<file path="config.mk">
export PLATFORM = asap7
export DESIGN_NAME = pixel_unpacker_8bit
export DESIGN_NICKNAME = d
export VERILOG_FILES = /design/src/rtl/pixel_unpacker_8bit.sv
export SDC_FILE = /design/constraint.sdc
export NUM_CORES = 1
export LEC_CHECK = 0
export ABC_CLOCK_PERIOD_IN_PS = 720
export BUFFER_PORTS_ARGS = -buffer_cell BUFx2_ASAP7_75t_R
export CORE_ASPECT_RATIO = 1.2
export CORE_MARGIN = 1.5
export CORE_UTILIZATION = 60
export CORNER = WC
export DETAILED_ROUTE_END_ITERATION = 8
export PLACE_DENSITY_LB_ADDON = 0.1
export SETUP_SLACK_MARGIN = 50.0
export SLEW_MARGIN = 20
export SYNTH_ARGS = -nofsm -noshare
export SYNTH_HDL_FRONTEND = slang
export SYNTH_SLANG_ARGS = --single-unit
</file>
<file path="constraint.sdc">
# times in ps, capacitances in fF
create_clock -name clk -period 720 [get_ports clk]
set_input_delay 144 -clock clk [delete_from_list [all_inputs] [get_ports clk]]
set_output_delay 144 -clock clk [all_outputs]
set_load 0.5 [all_outputs]
</file>
<file path="src/rtl/pixel_unpacker_8bit.sv">
// Frame-buffer read side of the quantized-color path: walks the buffer in raster
// order alongside `visible`, unpacks two nibbles per byte and expands each to 8 bits.
module pixel_unpacker_8bit #(
  parameter int H_VISIBLE = 1024,
  parameter int V_VISIBLE = 768,
  parameter int ADDR_W    = 19,
  parameter int REPLICATE = 1
) (
  input  logic              clk,
  input  logic              rst,
  input  logic              visible,
  input  logic              frame_start,
  output logic [ADDR_W-1:0] mem_addr,
  output logic              mem_rd_en,
  input  logic [7:0]        mem_data,
  output logic [7:0]        salida_color_8_bit,
  output logic              visible_out
);

  localparam int FRAME_BYTES = (H_VISIBLE * V_VISIBLE) / 2;
  localparam logic [ADDR_W-1:0] LAST_ADDR = ADDR_W'(FRAME_BYTES - 1);

  // Nibble back to 8-bit color: replicate for full scale, or zero-fill to match the quantizer.
  function automatic logic [7:0] expand_nibble(input logic [3:0] n);
    logic [7:0] c;
    if (REPLICATE != 0) begin
      c = {n, n};
    end else begin
      c = {n, 4'd0};
    end
    return c;
  endfunction

  logic [ADDR_W-1:0] addr_cnt_q, addr_cnt_d;
  logic              phase_q, phase_d;
  logic              vis_d1_q, vis_d2_q, phase_d1_q, phase_d1_d;
  logic [7:0]        hold_byte_q, hold_byte_d;
  logic [7:0]        color_q, color_d;
  logic              vis_out_q;
  logic              phase_eff_s;
  logic [ADDR_W-1:0] base_addr_s;
  logic [3:0]        nibble_s;

  // Address walker: frame_start rewinds to pixel 0 in the same cycle it arrives.
  always_comb begin
    phase_eff_s = phase_q;
    base_addr_s = addr_cnt_q;
    if (frame_start) begin
      phase_eff_s = 1'b0;
      base_addr_s = '0;
    end else begin
      phase_eff_s = phase_q;
      base_addr_s = addr_cnt_q;
    end

    addr_cnt_d = base_addr_s;
    phase_d    = 1'b0;
    if (visible) begin
      if (!phase_eff_s) begin
        phase_d = 1'b1;
      end else begin
        phase_d = 1'b0;
        if (base_addr_s == LAST_ADDR) begin
          addr_cnt_d = '0;
        end else begin
          addr_cnt_d = base_addr_s + ADDR_W'(1);
        end
      end
    end else begin
      phase_d = 1'b0;
    end

    mem_addr  = base_addr_s;
    mem_rd_en = visible & ~phase_eff_s & ~rst;
  end

  // Unpack: even pixel comes straight from the returning byte, odd pixel from the held copy.
  always_comb begin
    phase_d1_d  = phase_eff_s;
    hold_byte_d = hold_byte_q;
    if (vis_d1_q && !phase_d1_q) begin
      hold_byte_d = mem_data;
    end else begin
      hold_byte_d = hold_byte_q;
    end

    if (!phase_d1_q) begin
      nibble_s = mem_data[7:4];
    end else begin
      nibble_s = hold_byte_q[3:0];
    end

    if (vis_d1_q) begin
      color_d = expand_nibble(nibble_s);
    end else begin
      color_d = 8'd0;
    end
  end

  // Pipeline and state registers with synchronous flush.
  always_ff @(posedge clk) begin
    if (rst) begin
      addr_cnt_q  <= '0;
      phase_q     <= 1'b0;
      vis_d1_q    <= 1'b0;
      vis_d2_q    <= 1'b0;
      phase_d1_q  <= 1'b0;
      hold_byte_q <= 8'd0;
      color_q     <= 8'd0;
      vis_out_q   <= 1'b0;
    end else begin
      addr_cnt_q  <= addr_cnt_d;
      phase_q     <= phase_d;
      vis_d1_q    <= visible;
      vis_d2_q    <= vis_d1_q;
      phase_d1_q  <= phase_d1_d;
      hold_byte_q <= hold_byte_d;
      color_q     <= color_d;
      vis_out_q   <= vis_d1_q;
    end
  end

  assign salida_color_8_bit = color_q;
  assign visible_out        = vis_out_q;

endmodule

</file>
==> results of run 1 <==
-- cell type report --
| type | count | area [um^2] | share of cell area, % |
|---|---|---|---|
| well taps | 52 | 1.52 | 5.12 |
| multi-input cells | 138 | 14.6 | 49.3 |
| inverters | 15 | 0.656 | 2.21 |
| clock buffers | 7 | 0.685 | 2.31 |
| repair buffers | 42 | 3.06 | 10.3 |
| flip-flops and latches | 31 | 9.04 | 30.5 |
| clock inverters | 1 | 0.0729 | 0.246 |
-- synth_stat cells --
cell type / count
AND2x2_ASAP7_75t_R: 7
AND3x1_ASAP7_75t_R: 7
AND5x1_ASAP7_75t_R: 2
AOI211x1_ASAP7_75t_R: 1
AOI21x1_ASAP7_75t_R: 2
BUFx2_ASAP7_75t_R: 19
BUFx3_ASAP7_75t_R: 1
BUFx5_ASAP7_75t_R: 1
BUFx6f_ASAP7_75t_R: 5
DFFHQNx1_ASAP7_75t_R: 31
INVx1_ASAP7_75t_R: 15
NAND2x1_ASAP7_75t_R: 10
NOR2x1_ASAP7_75t_R: 27
NOR3x1_ASAP7_75t_R: 5
OA211x2_ASAP7_75t_R: 10
OA21x2_ASAP7_75t_R: 7
OA31x2_ASAP7_75t_R: 2
OAI21x1_ASAP7_75t_R: 8
OAI22x1_ASAP7_75t_R: 1
OR2x2_ASAP7_75t_R: 5
OR2x4_ASAP7_75t_R: 3
OR3x1_ASAP7_75t_R: 13
OR4x1_ASAP7_75t_R: 7
OR4x2_ASAP7_75t_R: 6
OR5x1_ASAP7_75t_R: 8
OR5x2_ASAP7_75t_R: 3
XNOR2x2_ASAP7_75t_R: 2
XOR2x2_ASAP7_75t_R: 2
-- kinds of logic (layout without fill, tap and decap cells) --
| family | count (synthesis) | count (layout) | synth area share, % |
|---|---|---|---|
| xor gates and xnor gates | 4 | 4 | 2.41 |
| DFF | 31 | 31 | 34.0 |
| buffers and inverters | 41 | 65 | 11.2 |
| AOI/OAI and AO/OA | 31 | 31 | 14.3 |
| and+or+nand+nor | 103 | 103 | 38.2 |
-- routing by layer --
layer / vias up / routed length [um] / GRT usage, % / share of wire [%]
M7: - / 0 / 0 / 0
M6: 0 / 0 / 0 / 0
M5: 0 / 27 / 3.12 / 5.2
M4: 33 / 44 / 2.08 / 8.5
M3: 114 / 260 / 14.3 / 50
M2: 1020 / 185 / 15.3 / 36
M1: 769 / - / - / -
-- flip-flops by register name, summed over array words and instances, names as in the netlist --
| name | count |
|---|---|
| addr_cnt_q | 19 |
| hold_byte_q | 4 |
| phase_d1_q | 1 |
| phase_q | 1 |
| salida_color_8_bit | 4 |
| vis_d1_q | 1 |
| visible_out | 1 |
-- through the flow --
step                      instances  total power [W]  setup WS (ps)  hold slack, ps  utilization (%)
after floorplan                 210        0.0000486            260            83.5                -
after global placement          278        0.0000491            162            88.4             68.0
after detailed placement        278        0.0000492            157            87.5             68.0
after CTS                       286        0.0000740            166            87.9             69.8
after global routing            286        0.0000756            154            91.2             69.8
final                           286        0.0000740            163            88.4             69.8
-- report_power, final --
part / switching (W) / internal (W) / total, W
combinational: 0.00000334 / 0.00000241 / 0.00000603
sequential: 0.000000697 / 0.0000407 / 0.0000414
clock: 0.0000140 / 0.0000125 / 0.0000266
total: 0.0000181 / 0.0000556 / 0.0000740
-- worst max-delay path by stage --
stage	end	slack (ps)	from	cells after the start
after floorplan	addr_cnt_q[15]	260	frame_start	6
after global placement	addr_cnt_q[13]	162	frame_start	5
after detailed placement	addr_cnt_q[13]	157	frame_start	5
after CTS	mem_rd_en	166	frame_start	4
after global routing	mem_rd_en	154	frame_start	4
final	mem_rd_en	163	frame_start	4
-- critical path, cell delays in order --
cell	delay [ps]
BUFx2_ASAP7_75t_R	100
OR2x4_ASAP7_75t_R	94
AND3x1_ASAP7_75t_R	39
BUFx2_ASAP7_75t_R	26
==> out/results.txt, run 1 <==
The data arrival time at the worst-slack endpoint was 413 ps. Summed over all layers, the routed wires come to 518 um. The tools report the reg-to-reg endpoint as addr_cnt_q[13]. Global routing consumed, over all layers together, 7.15% of the routing resources. Setup repair after global routing left no endpoint under its margin.

The die boundary width works out to 9.08 um. The maximum fanout along the worst path is 33, and the cell area after synthesis is 26.6 um^2. The total overflow left after global routing is 0. The library cells used most frequently in the layout, excluding fill and tap cells, are BUFx2_ASAP7_75t_R (47), DFFHQNx1_ASAP7_75t_R (31), NOR2x1_ASAP7_75t_R (27).

The post-detailed-route via-to-cell ratio was 6.77; the DRC violations left was 0. The number of slew-limit violations in the final report came out at 0. TritonCTS built the clock tree. Once placement finished, the instance area stood at 28.9 um^2. The number of antenna repair diodes is 0. At the pin with the least slew margin, the transition time is 218 ps.

In the synthesized netlist, the number of instances is 210. The H-tree generated during clock tree synthesis spans 2 levels. The total negative slack for setup checks is 0 ps, and the global-route wire length before repair is 857 um. The analysis attributes to cell leakage a power of 372 nW. After synthesis, the cell types taking the most area are DFFHQNx1_ASAP7_75t_R (34%), NOR2x1_ASAP7_75t_R (8.9%), BUFx2_ASAP7_75t_R (5.2%).

Measured along the y axis, the die boundary spans 10.3 um. The largest voltage drop on the vdd net is 0.000625 V. After the last flow step, the layout net total stands at 245. Buffers inserted during clock tree synthesis total 5. Timing would allow up to 1790 MHz.

41 I/O pins were placed. With fillers left out, the area of the finished cells amounts to 29.6 um^2. Cells with a size suffix above 1 make up 41.5% of the layout. The tools report the pin count of the biggest net entering global routing as 34. The tree is rooted in a BUFx2_ASAP7_75t_R. The worst path in the final design needs a cycle of 557 ps, including I/O delays and setup. The number of cells traversed by the worst hold path is 1. Setup violations remaining at the end of the flow were counted as 0.

The tools report the detailed-routing iteration count for the pre-antenna-repair pass as 3. By startpoint and endpoint, the worst setup path is classified as input port to output port. In this run the remaining antenna-violating nets after routing total 0. The top cell type's share of synthesized area was 34.0%.

The area added between synthesis and finish was 11.3%; the distinct cell type count after synthesis was 28. The count of buffers from port buffering works out to 40. STA classifies the critical path endpoint as an output port.

The worst register-to-register path begins at phase_q. The routed layout has 1,936 vias. The library cell with the largest summed area after synthesis is DFFHQNx1_ASAP7_75t_R.

Power density over cell area: 2500 mW/mm^2. Hold repair after CTS inserted 0 buffers. DRC marker count from the first detailed-route iteration: 43. Deepest clock path buffer count: 2.

On the final layout, the worst clock skew is 7.59 ps. A synthesized cell averages 0.127 um^2. Measured against its own limit, the worst slew margin works out to 31.8%. Starting density of the core: 62.7%. The number of cells on the worst reg-to-reg path is 4.

The total area inside the core boundary comes to 42.5 um^2. The tools report the number of endpoints with negative hold slack in the final report as 0. The run finished with clean final reports. Via count of the first global-routing pass: 1,844. For the site row count, the log shows 26. Clock-pin slew was measured on the worst setup and hold paths at 50 ps. For hold timing, the worst endpoint is visible_out.

After clock tree synthesis, the repair step resized 0 gates. Synthesis inferred 31 register bits. Synthesized netlist net count: 222. STA puts the critical path data required time at 576 ps. The warning count from the yosys run was 1; the ratio of final minimum period to clock period was 77.4%. After legalization and detailed placement, the total HPWL measured 405 um. The congestion estimate from routability-driven global placement came to 0.501. The final routed wire length divided by cell count works out to 1.81 um.

Of the synthesized area, sequential elements account for 34.0%. The tightest min-delay check is of the flop to flop type. Clock latency on the worst-skew pair, taken at its later pin, is 75 ps. The clock net in this run drives a total of 31 sinks. Max-cap violations in this run came to 0. The area of the die came out at 93.5 um^2. The layout has 236 filler cells.

The startpoint identified for the worst hold timing path is vis_d1_q. Leaving out fill and tap cells, the most frequent cell in the layout is BUFx2_ASAP7_75t_R. The worst setup slack for register-to-register paths is 291 ps.

The worst setup path is launched from an input port. The number of setup buffers added after CTS is 0.
No activity file was read; power rests on OpenSTA's default activity.
==> run 2, diff against run 1 <==
--- a/config.mk
+++ b/config.mk
@@ -5,11 +5,12 @@
 export SDC_FILE = /design/constraint.sdc
 export NUM_CORES = 1
 export LEC_CHECK = 0
-export ABC_CLOCK_PERIOD_IN_PS = 720
+export ABC_AREA = 1
+export ABC_CLOCK_PERIOD_IN_PS = 449
 export BUFFER_PORTS_ARGS = -buffer_cell BUFx2_ASAP7_75t_R
 export CORE_ASPECT_RATIO = 1.2
 export CORE_MARGIN = 1.5
-export CORE_UTILIZATION = 60
+export CORE_UTILIZATION = 51
 export CORNER = WC
 export DETAILED_ROUTE_END_ITERATION = 8
 export PLACE_DENSITY_LB_ADDON = 0.1
==> constraint.sdc (replaced) <==
# times in ps, capacitances in fF
create_clock -name clk -period 449 [get_ports clk]
set_input_delay 89.8 -clock clk [delete_from_list [all_inputs] [get_ports clk]]
set_output_delay 89.8 -clock clk [all_outputs]
set_load 0.5 [all_outputs]
==> run 2 against run 1 <==
  * Non-clock buffer count increased by 8
  * Largest cell class unchanged
  * Die area increased by 15%
  * Final area grew 8.6%
  * Global-route usage decreased by 1.5 points
  * Worst setup slack got worse by 99 ps
  * Clock power rose by 58%
  * Largest power group unchanged
  * Sequential cell count did not move
  * Via count is 10% lower
==> out/results.txt, run 2 <==
The flow ran to the end, and the final reports show no timing, DRC or antenna violations. The die boundary width is 9.73 um (+7.2%), and the post-detailed-placement cell area is 31.3 um^2 (+8.4%). The top cell type's share of synthesized area was 32.6% (-1.4 points). The min-delay analysis places its worst path in the category input port to flop.

The count of buffers from port buffering is 40 (unchanged). The run gives 5 (unchanged) as the CTS buffer count. The most used flip-flop cell after synthesis is DFFHQNx1_ASAP7_75t_R. The number of storage elements in the synthesis netlist was 31 (unchanged); the post-detailed-route via-to-cell ratio was 5.42 (-20%). The fraction of synthesis flops using an asynchronous set or reset pin was 0% (unchanged); the total negative slack for setup checks was 0 ps (unchanged). The number of cells on the worst reg-to-reg path works out to 7 (+3).

The deepest clock path buffer count is 2 (unchanged). The logs give 274 (+12%) for the final layout net count and 312 (+12%) for the placed instance count. Endpoint kind of the worst setup timing path: an output port. Ratio of final minimum period to clock period: 85.7%. For the via count of the first global-routing pass, the log shows 1,703 (-7.6%).

Placed wire-length estimate after detailed placement: 397 um (-2.0%). TritonCTS built the clock tree. The synthesized netlist net count is 236 (+6.3%), and the number of cells traversed by the worst hold path is 2 (+1). Power density over cell area: 3690 mW/mm^2 (+48%).

The run gives 1,740 (-10%) as the number of vias in the routed layout. The leakage component of the power is 407 nW (+9.3%), and the maximum fanout along the worst path is 4 (-88%). The average cell area after synthesis works out to 0.124 um^2 (-2.3%).

For the distinct cell type count after synthesis, the log shows 25 (-11%). The end point of the most critical hold path was phase_d1_q. The normalized max-slew margin came out at 43.2% (+11 points).

The library cell used most frequently in the layout, excluding fill and tap cells, is BUFx2_ASAP7_75t_R. The worst hold slack after final layout is 30.8 ps (-57.6 ps). In the layout the commonest cells are BUFx2_ASAP7_75t_R (53), INVx1_ASAP7_75t_R (32), DFFHQNx1_ASAP7_75t_R (31). Cell area after synthesis: 27.7 um^2 (+4.2%). The startpoint identified for the worst register-to-register timing path is addr_cnt_q[1]. All-layer global routing usage: 5.60% (-1.5 points). The tools report the type of origin of the critical path as a flop.

Setup-violating endpoint count in the final report: 0 (unchanged). The library cell with the largest summed area after synthesis is DFFHQNx1_ASAP7_75t_R. The total detailed-routing wirelength came out at 470 um (-9.3%). The tools report the worst endpoint required time as 359 ps (-217 ps). Overall overflow remaining after global route: 0 (unchanged). The worst register-to-register path ends at addr_cnt_q[11]. The smallest clock period supported by the final layout is computed as 385 ps.

The worst setup slack for register-to-register paths came out at 77 ps (-214 ps). The run gives 52.4 um^2 (+23%) as the core box area. The slew at the pin with the worst max-slew slack is 182 ps (-36.5 ps), and the H-tree level count is 2 (unchanged).

Ranked by instance count, the synthesized netlist is headed by INVx1_ASAP7_75t_R (32), DFFHQNx1_ASAP7_75t_R (31), NOR2x1_ASAP7_75t_R (29). The count of max-cap constraint violations is 0 (unchanged), and the layout cell share with drive strength beyond 1 is 41.8% (+0.37 points). Ranked by flip-flop count, first place goes to addr_cnt_q. Setup repair after global routing left no endpoint under its margin. The number of antenna repair diodes was 0 (unchanged).

The run gives 31 (unchanged) as the number of clock sinks. The startpoint identified for the worst hold timing path is rst. The total I/O pin count is 41 (unchanged). For this run, the top clock speed supported by timing is 2600 MHz.

The CTS clock-pin slew for the worst setup and hold paths works out to 48 ps (-2 ps). The pin count of the biggest net entering global routing is 16 (-53%). The worst setup path is of the flop to output port kind.

The most common cell in the synthesized netlist is INVx1_ASAP7_75t_R. The logs give 0 (unchanged) for the DRC violations left and 32.2 um^2 (+8.6%) for the cell area after layout. Data arrival time at the worst-slack endpoint: 295 ps (-118 ps). The tools report the number of slew-limit violations in the final report as 0 (unchanged).

The DRC marker count from the first detailed-route iteration was 42 (-2.3%). Number of endpoints with negative hold slack in the final report: 0 (unchanged). The clock tree root driver cell was BUFx2_ASAP7_75t_R. The chip height was 11.1 um (+7.6%). The source-to-sink clock delay at the later pin of the worst-skew pair came out at 78 ps (+2 ps). The worst clock skew on the final layout is 8.16 ps (+0.575 ps).

The run gives 0.530 (+5.8%) as the routability congestion estimate. For the final instance count without filler cells, the log shows 321 (+12%). The detailed-routing iteration count for the pre-antenna-repair pass was 4 (+1). The number of flip-flops in the largest register is 19 (unchanged). The final routed wire length divided by cell count was 1.46 um (-19%); the area added between synthesis and finish was 16.1%.

The number of antenna-violating nets in the routed design is 0 (unchanged), and the largest voltage drop on the vdd net is 0.00115 V (+84%). The starting density of the core came out at 52.9% (-9.8 points). Synthesized netlist cell count: 224 (+6.7%).

The run gives 1 (unchanged) as the warning count from the yosys run. The global-route wire length before repair was 774 um (-9.7%); the site row count was 29 (+12%). Portion of the post-synthesis area used by sequential elements: 32.6% (-1.4 points). After synthesis, the cell types taking the most area are DFFHQNx1_ASAP7_75t_R (33%), NOR2x1_ASAP7_75t_R (9.1%), NAND2x1_ASAP7_75t_R (7.6%). For the area of the die, the log shows 108 um^2 (+15%).
[run 2: changes by cell type after synthesis, sizes merged, moves of 6 or more]
cell	previous run	this run
NOR2	27	36
OR5	11	0
BUF	26	19
OR4	13	0
OR3	13	3
NAND2	10	27
AND2	7	17
OR2	8	2
INV	15	33
[run 2: cells by family (layout without fill, tap and decap cells)]
logic type             count (synthesis)  in the layout  share of synthesized area [%]
buffers and inverters                 52             91                           11.6
XOR/XNOR                               4              4                           2.31
AND/OR/NAND/NOR                      107            107                           41.6
flip-flops                            31             31                           32.6
AO/OA/AOI/OAI                         30             30                           11.8
[run 2: final cells by class]
type	instances	area, um^2
clock buffer	6	0.569
clock inverter	2	0.175
fill	332	20.2
inverter	33	1.46
multi-input combinational	141	15.5
sequential	31	9.04
tap	58	1.69
timing repair buffer	50	3.73
[run 2: through the flow]
step | setup WS (ps) | utilization, % | total power [W]
after floorplan | 82.0 | - | 0.0000777
after global placement | 27.6 | 59.7 | 0.0000794
after detailed placement | 24.4 | 59.7 | 0.0000794
after CTS | 51.7 | 61.2 | 0.000119
after global routing | 49.5 | 61.4 | 0.000122
final | 64.1 | 61.4 | 0.000119
[run 2: per-layer routing]
layer,up-vias,GRT usage (%),wire [um]
M1,759,-,-
M2,879,12.1,200
M3,66,10.8,220
M4,34,2.10,26
M5,2,2.28,23
M6,0,0,0
M7,-,0,0
[run 2: timing repair]
item | 4_1_cts | 5_1_grt
endpoints found under the setup margin | 0 | 2
setup buffers | 0 | 1
hold buffers | 0 | 0
gates resized for setup | 0 | 1
[run 2: worst max-delay path by stage]
stage,slack (ps),cells past startpoint,startpoint,end
6_report,64,4,phase_q,mem_rd_en
5_1_grt,49,4,phase_q,mem_rd_en
4_1_cts,52,4,phase_q,mem_rd_en
3_5_place_dp,24,9,frame_start,addr_cnt_q[11]
3_3_place_gp,28,9,frame_start,addr_cnt_q[11]
2_1_floorplan,82,7,visible,addr_cnt_q[11]
[run 2: where the power goes]
| part | internal [W] | leakage (nW) | switching, W | total [W] |
|---|---|---|---|---|
| combinational | 0.00000465 | 315 | 0.00000567 | 0.0000106 |
| sequential | 0.0000652 | 80.0 | 0.000000761 | 0.0000660 |
| clock | 0.0000182 | 11.8 | 0.0000239 | 0.0000421 |
| total | 0.0000880 | 407 | 0.0000303 | 0.000119 |
[run 2: worst max-delay path, stage by stage (launching register included)]
cell and delay, ps:
DFFHQNx1_ASAP7_75t_R 93, INVx1_ASAP7_75t_R 37, NAND2x2_ASAP7_75t_R 26, AND2x2_ASAP7_75t_R 35
BUFx2_ASAP7_75t_R 27
==> run 3, diff against run 2 <==
--- a/config.mk
+++ b/config.mk
@@ -6,7 +6,7 @@
 export NUM_CORES = 1
 export LEC_CHECK = 0
 export ABC_AREA = 1
-export ABC_CLOCK_PERIOD_IN_PS = 449
+export ABC_CLOCK_PERIOD_IN_PS = 330
 export BUFFER_PORTS_ARGS = -buffer_cell BUFx2_ASAP7_75t_R
 export CORE_ASPECT_RATIO = 1.2
 export CORE_MARGIN = 1.5
==> constraint.sdc (replaced) <==
# times in ps, capacitances in fF
create_clock -name clk -period 330 [get_ports clk]
set_input_delay 66 -clock clk [delete_from_list [all_inputs] [get_ports clk]]
set_output_delay 66 -clock clk [all_outputs]
set_load 10 [all_outputs]
==> run 3 against run 2 <==
  * The run now ends with negative setup slack unresolved
  * Cell count increased by 26%
  * Global-route usage grew 1.9 points
  * Worst setup slack got worse by 110 ps
  * Hold slack lost 8.8 ps
  * Combinational power grew to 2.6 times the previous value
  * Sequential cell count did not move
  * Final area rose by 40%
  * Sequential share of layout area fell by 8.0 points
  * First-iteration DRC count decreased by 52%
  * Register-to-register slack worse by 110 ps
  * Critical endpoint unchanged
  * Largest cell class unchanged
==> out/results.txt, run 3 (synthesis gave the netlist of run 2 again) <==
The worst path in the final design needs a cycle of 372 ps, including I/O delays and setup. The detailed-routing iteration count for the pre-antenna-repair pass is 3 (-1), and the H-tree level count is 2 (unchanged). The run gives 9.04 um^2 (unchanged) as the sequential cell area in the final layout. The number of cells on the worst reg-to-reg path was 7 (unchanged); the post-detailed-route via-to-cell ratio was 5.69 (+5.0%). The most critical setup path has its endpoint at mem_rd_en.

The DRC marker count from the first detailed-route iteration came out at 20 (-52%). The worst register-to-register path begins at addr_cnt_q[0]. Setup repair after global routing could not meet its margin everywhere. The layout filler cell count was 199 (-40%); the total negative slack for setup checks was -482 ps (-482 ps).

In this run the critical register-to-register path is captured at addr_cnt_q[9]. The area of the die is 108 um^2 (unchanged), and the combinational power share is 15.4% (+6.4 points). The tools report the type of origin of the critical path as a flop. The starting density of the core is 52.9% (unchanged).

The core box area is 52.4 um^2 (unchanged), and the final layout net count is 358 (+31%). The top cell types in the final layout, fill and taps aside, are BUFx2_ASAP7_75t_R (64), BUFx6f_ASAP7_75t_R (48), DFFHQNx1_ASAP7_75t_R (31). Based on the critical path, the design can be clocked at up to 2690 MHz. The multi-input logic area was 17.0 um^2 (+9.3%). The deepest clock path buffer count is 2 (unchanged), and the routability congestion estimate is 0.524 (-1.2%). The worst setup slack for register-to-register paths came out at -34 ps (-111 ps). The tools report the pin count of the biggest net entering global routing as 12 (-4). The source of the critical timing path was phase_q.

The worst setup path is captured at an output port. For the leakage component of the power, the log shows 859 nW (+110%). The tools report the share of total power in sequential cells as 51.1% (-4.5 points).

The number of slew-limit violations in the final report was 0 (unchanged); the layout cell share with drive strength beyond 1 was 64.6% (+23 points). For the routed length on M2, the log shows 227 um (+14%). The worst endpoint required time was 264 ps (-95 ps); the final instance count without filler cells was 405 (+26%). The total I/O pin count was 41 (unchanged); the number of antenna-violating nets in the routed design was 0 (unchanged).

Overall overflow remaining after global route: 0 (unchanged). The kind of cell with the highest combined delay on the critical path is flip-flops. Leaving out fill and tap cells, the most frequent cell in the layout is BUFx2_ASAP7_75t_R. For the post-route core utilization, the log shows 85.8% (+24 points). The run gives 0 (unchanged) as the number of endpoints with negative hold slack in the final report. Setup-violating endpoint count in the final report: 26 (+26). The CTS clock-pin slew for the worst setup and hold paths was 51 ps (+3 ps); the depth of the critical timing path with buffers and inverters included was 5 (+1). The placed wire-length estimate after detailed placement is 468 um (+18%), and the number of antenna repair diodes is 0 (unchanged). The largest voltage drop on the vdd net was 0.00129 V (+12%); the ratio of final minimum period to clock period was 113%. The placed instance count was 361 (+16%); the count of buffer and inverter cells on the critical path was 3 (+1). Cell with the biggest individual delay on the critical path: DFFHQNx1_ASAP7_75t_R.

The global-route wire length before repair came out at 1040 um (+34%). The CTS buffer count came out at 5 (unchanged). The run gives 45.0 um^2 (+40%) as the cell area after layout. The setup path with the least slack is of type flop to output port. The number of flip-flops in the largest register is 19 (unchanged). The worst min-delay path class is input port to flop.

The source-to-sink clock delay at the later pin of the worst-skew pair was 80 ps (+2 ps); the die boundary width was 9.73 um (unchanged). Walking the worst path, the cells encountered are BUFx3 > INVx2 > NAND2x1 > AND2x4 > BUFx12f. The part of the total power dissipated in the clock network came out at 33.5% (-1.9 points). Proportion of total power due to net switching: 28.1% (+2.5 points).

Counting flops per register, the top entry is addr_cnt_q. The power density over cell area was 3910 mW/mm^2 (+6.0%); the total detailed-routing wirelength was 689 um (+47%). The chip height is 11.1 um (unchanged), and the final routed wire length divided by cell count is 1.70 um (+16%). The DRC violations left is 0 (unchanged). The run finished, with violations left. The data arrival time at the worst-slack endpoint was 306 ps (+11 ps); the slew at the pin with the worst max-slew slack was 87.2 ps (-94.5 ps). The internal portion of total power is 0.000126 W (+43%), and the number of clock sinks is 31 (unchanged). The logs give 7.49% (+1.9 points) for the all-layer global routing usage and 398 um (+81%) for the amount of wire on M3 after detailed routing. The tools report the switching power summed over all nets as 0.0000494 W (+63%). The worst clock skew on the final layout came out at 8.18 ps (+0.0198 ps).

The site row count is 29 (unchanged). The checks that failed: negative setup slack. The cell sitting at the root of the clock tree is a BUFx2_ASAP7_75t_R.

The run gives -41.7 ps (-106 ps) as the setup slack of the critical path after layout. The count of buffers from port buffering was 40 (unchanged). TritonCTS built the clock tree. The post-cts hold buffer count was 0 (unchanged); the M4 layer wire length in the routed design was 45 um (+73%). The via count of the first global-routing pass came out at 2,260 (+33%).

The normalized max-slew margin is 72.7% (+30 points), and the count of max-cap constraint violations is 0 (unchanged). The maximum fanout along the worst path is 2 (-2), and the area added between synthesis and finish is 62.3%. The post-detailed-placement cell area came out at 36.2 um^2 (+15%).

The longest individual stage delay on the worst path was 94 ps (about the same). The number of vias in the routed layout came out at 2,306 (+33%).
==> run 3: cell types whose count changed in the layout (fill, tap and decap cells not counted), moves of 4 or more <==
| cell | before | now |
|---|---|---|
| INVx1_ASAP7_75t_R | 32 | 23 |
| BUFx3_ASAP7_75t_R | 1 | 18 |
| INVx2_ASAP7_75t_R | 1 | 9 |
| BUFx6f_ASAP7_75t_R | 1 | 48 |
| NAND2x2_ASAP7_75t_R | 4 | 8 |
| NOR2x2_ASAP7_75t_R | 7 | 21 |
| BUFx2_ASAP7_75t_R | 53 | 64 |
| BUFx12f_ASAP7_75t_R | 0 | 7 |
| NOR2x1_ASAP7_75t_R | 29 | 15 |
| NAND2x1_ASAP7_75t_R | 23 | 19 |
==> run 3: metrics by stage <==
stage	total power [W]	worst slack, ps	hold WS, ps
2_1_floorplan	0.000111	-65.5	83.2
3_3_place_gp	0.000114	-56.8	88.1
3_5_place_dp	0.000115	-62.6	91.9
4_1_cts	0.000174	-37.8	20.9
5_1_grt	0.000180	-56.7	21.7
6_report	0.000176	-41.7	22.0
==> run 3: worst min-delay path by stage <==
| stage | to | startpoint | slack [ps] | cells past startpoint |
|---|---|---|---|---|
| 2_1_floorplan | vis_d1_q | visible | 83 | 2 |
| 3_3_place_gp | visible_out | vis_d1_q | 88 | 1 |
| 3_5_place_dp | visible_out | vis_d1_q | 92 | 1 |
| 4_1_cts | vis_d1_q | rst | 21 | 2 |
| 5_1_grt | vis_d1_q | rst | 22 | 2 |
| 6_report | vis_d1_q | rst | 22 | 2 |
==> run 3: timing repair <==
item / 4_1_cts / 5_1_grt
gates cloned: 1 / 0
endpoints found under the hold margin: 0 / 0
setup endpoints to repair: 48 / 49
pin swaps: 37 / 19
gates resized for setup: 142 / 16
setup buffers: 20 / 15
==> run 3: per-layer routing <==
| layer | up-vias | share of wire (%) | global-route usage (%) |
|---|---|---|---|
| M7 | - | 0 | 0 |
| M6 | 0 | 0 | 0 |
| M5 | 0 | 2.5 | 2.09 |
| M4 | 26 | 6.5 | 2.50 |
| M3 | 98 | 58 | 17.7 |
| M2 | 1257 | 33 | 13.6 |
| M1 | 925 | - | - |
==> run 3: area by class of cell <==
| type | instances | share of cell area, % |
|---|---|---|
| clock buffer | 6 | 1.26 |
| timing repair buffer | 134 | 33.2 |
| clock inverter | 2 | 0.389 |
| sequential | 31 | 20.1 |
| tap | 58 | 3.76 |
| inverter | 33 | 3.56 |
| multi-input combinational | 141 | 37.7 |
==> run 3: power by group through the flow <==
stage	Combinational, W	Sequential, W	Clock (W)
5_1_grt	0.0000279	0.0000900	0.0000616
6_report	0.0000272	0.0000899	0.0000589
3_5_place_dp	0.0000209	0.0000937	0
2_1_floorplan	0.0000169	0.0000936	0
4_1_cts	0.0000257	0.0000899	0.0000582
3_3_place_gp	0.0000208	0.0000937	0
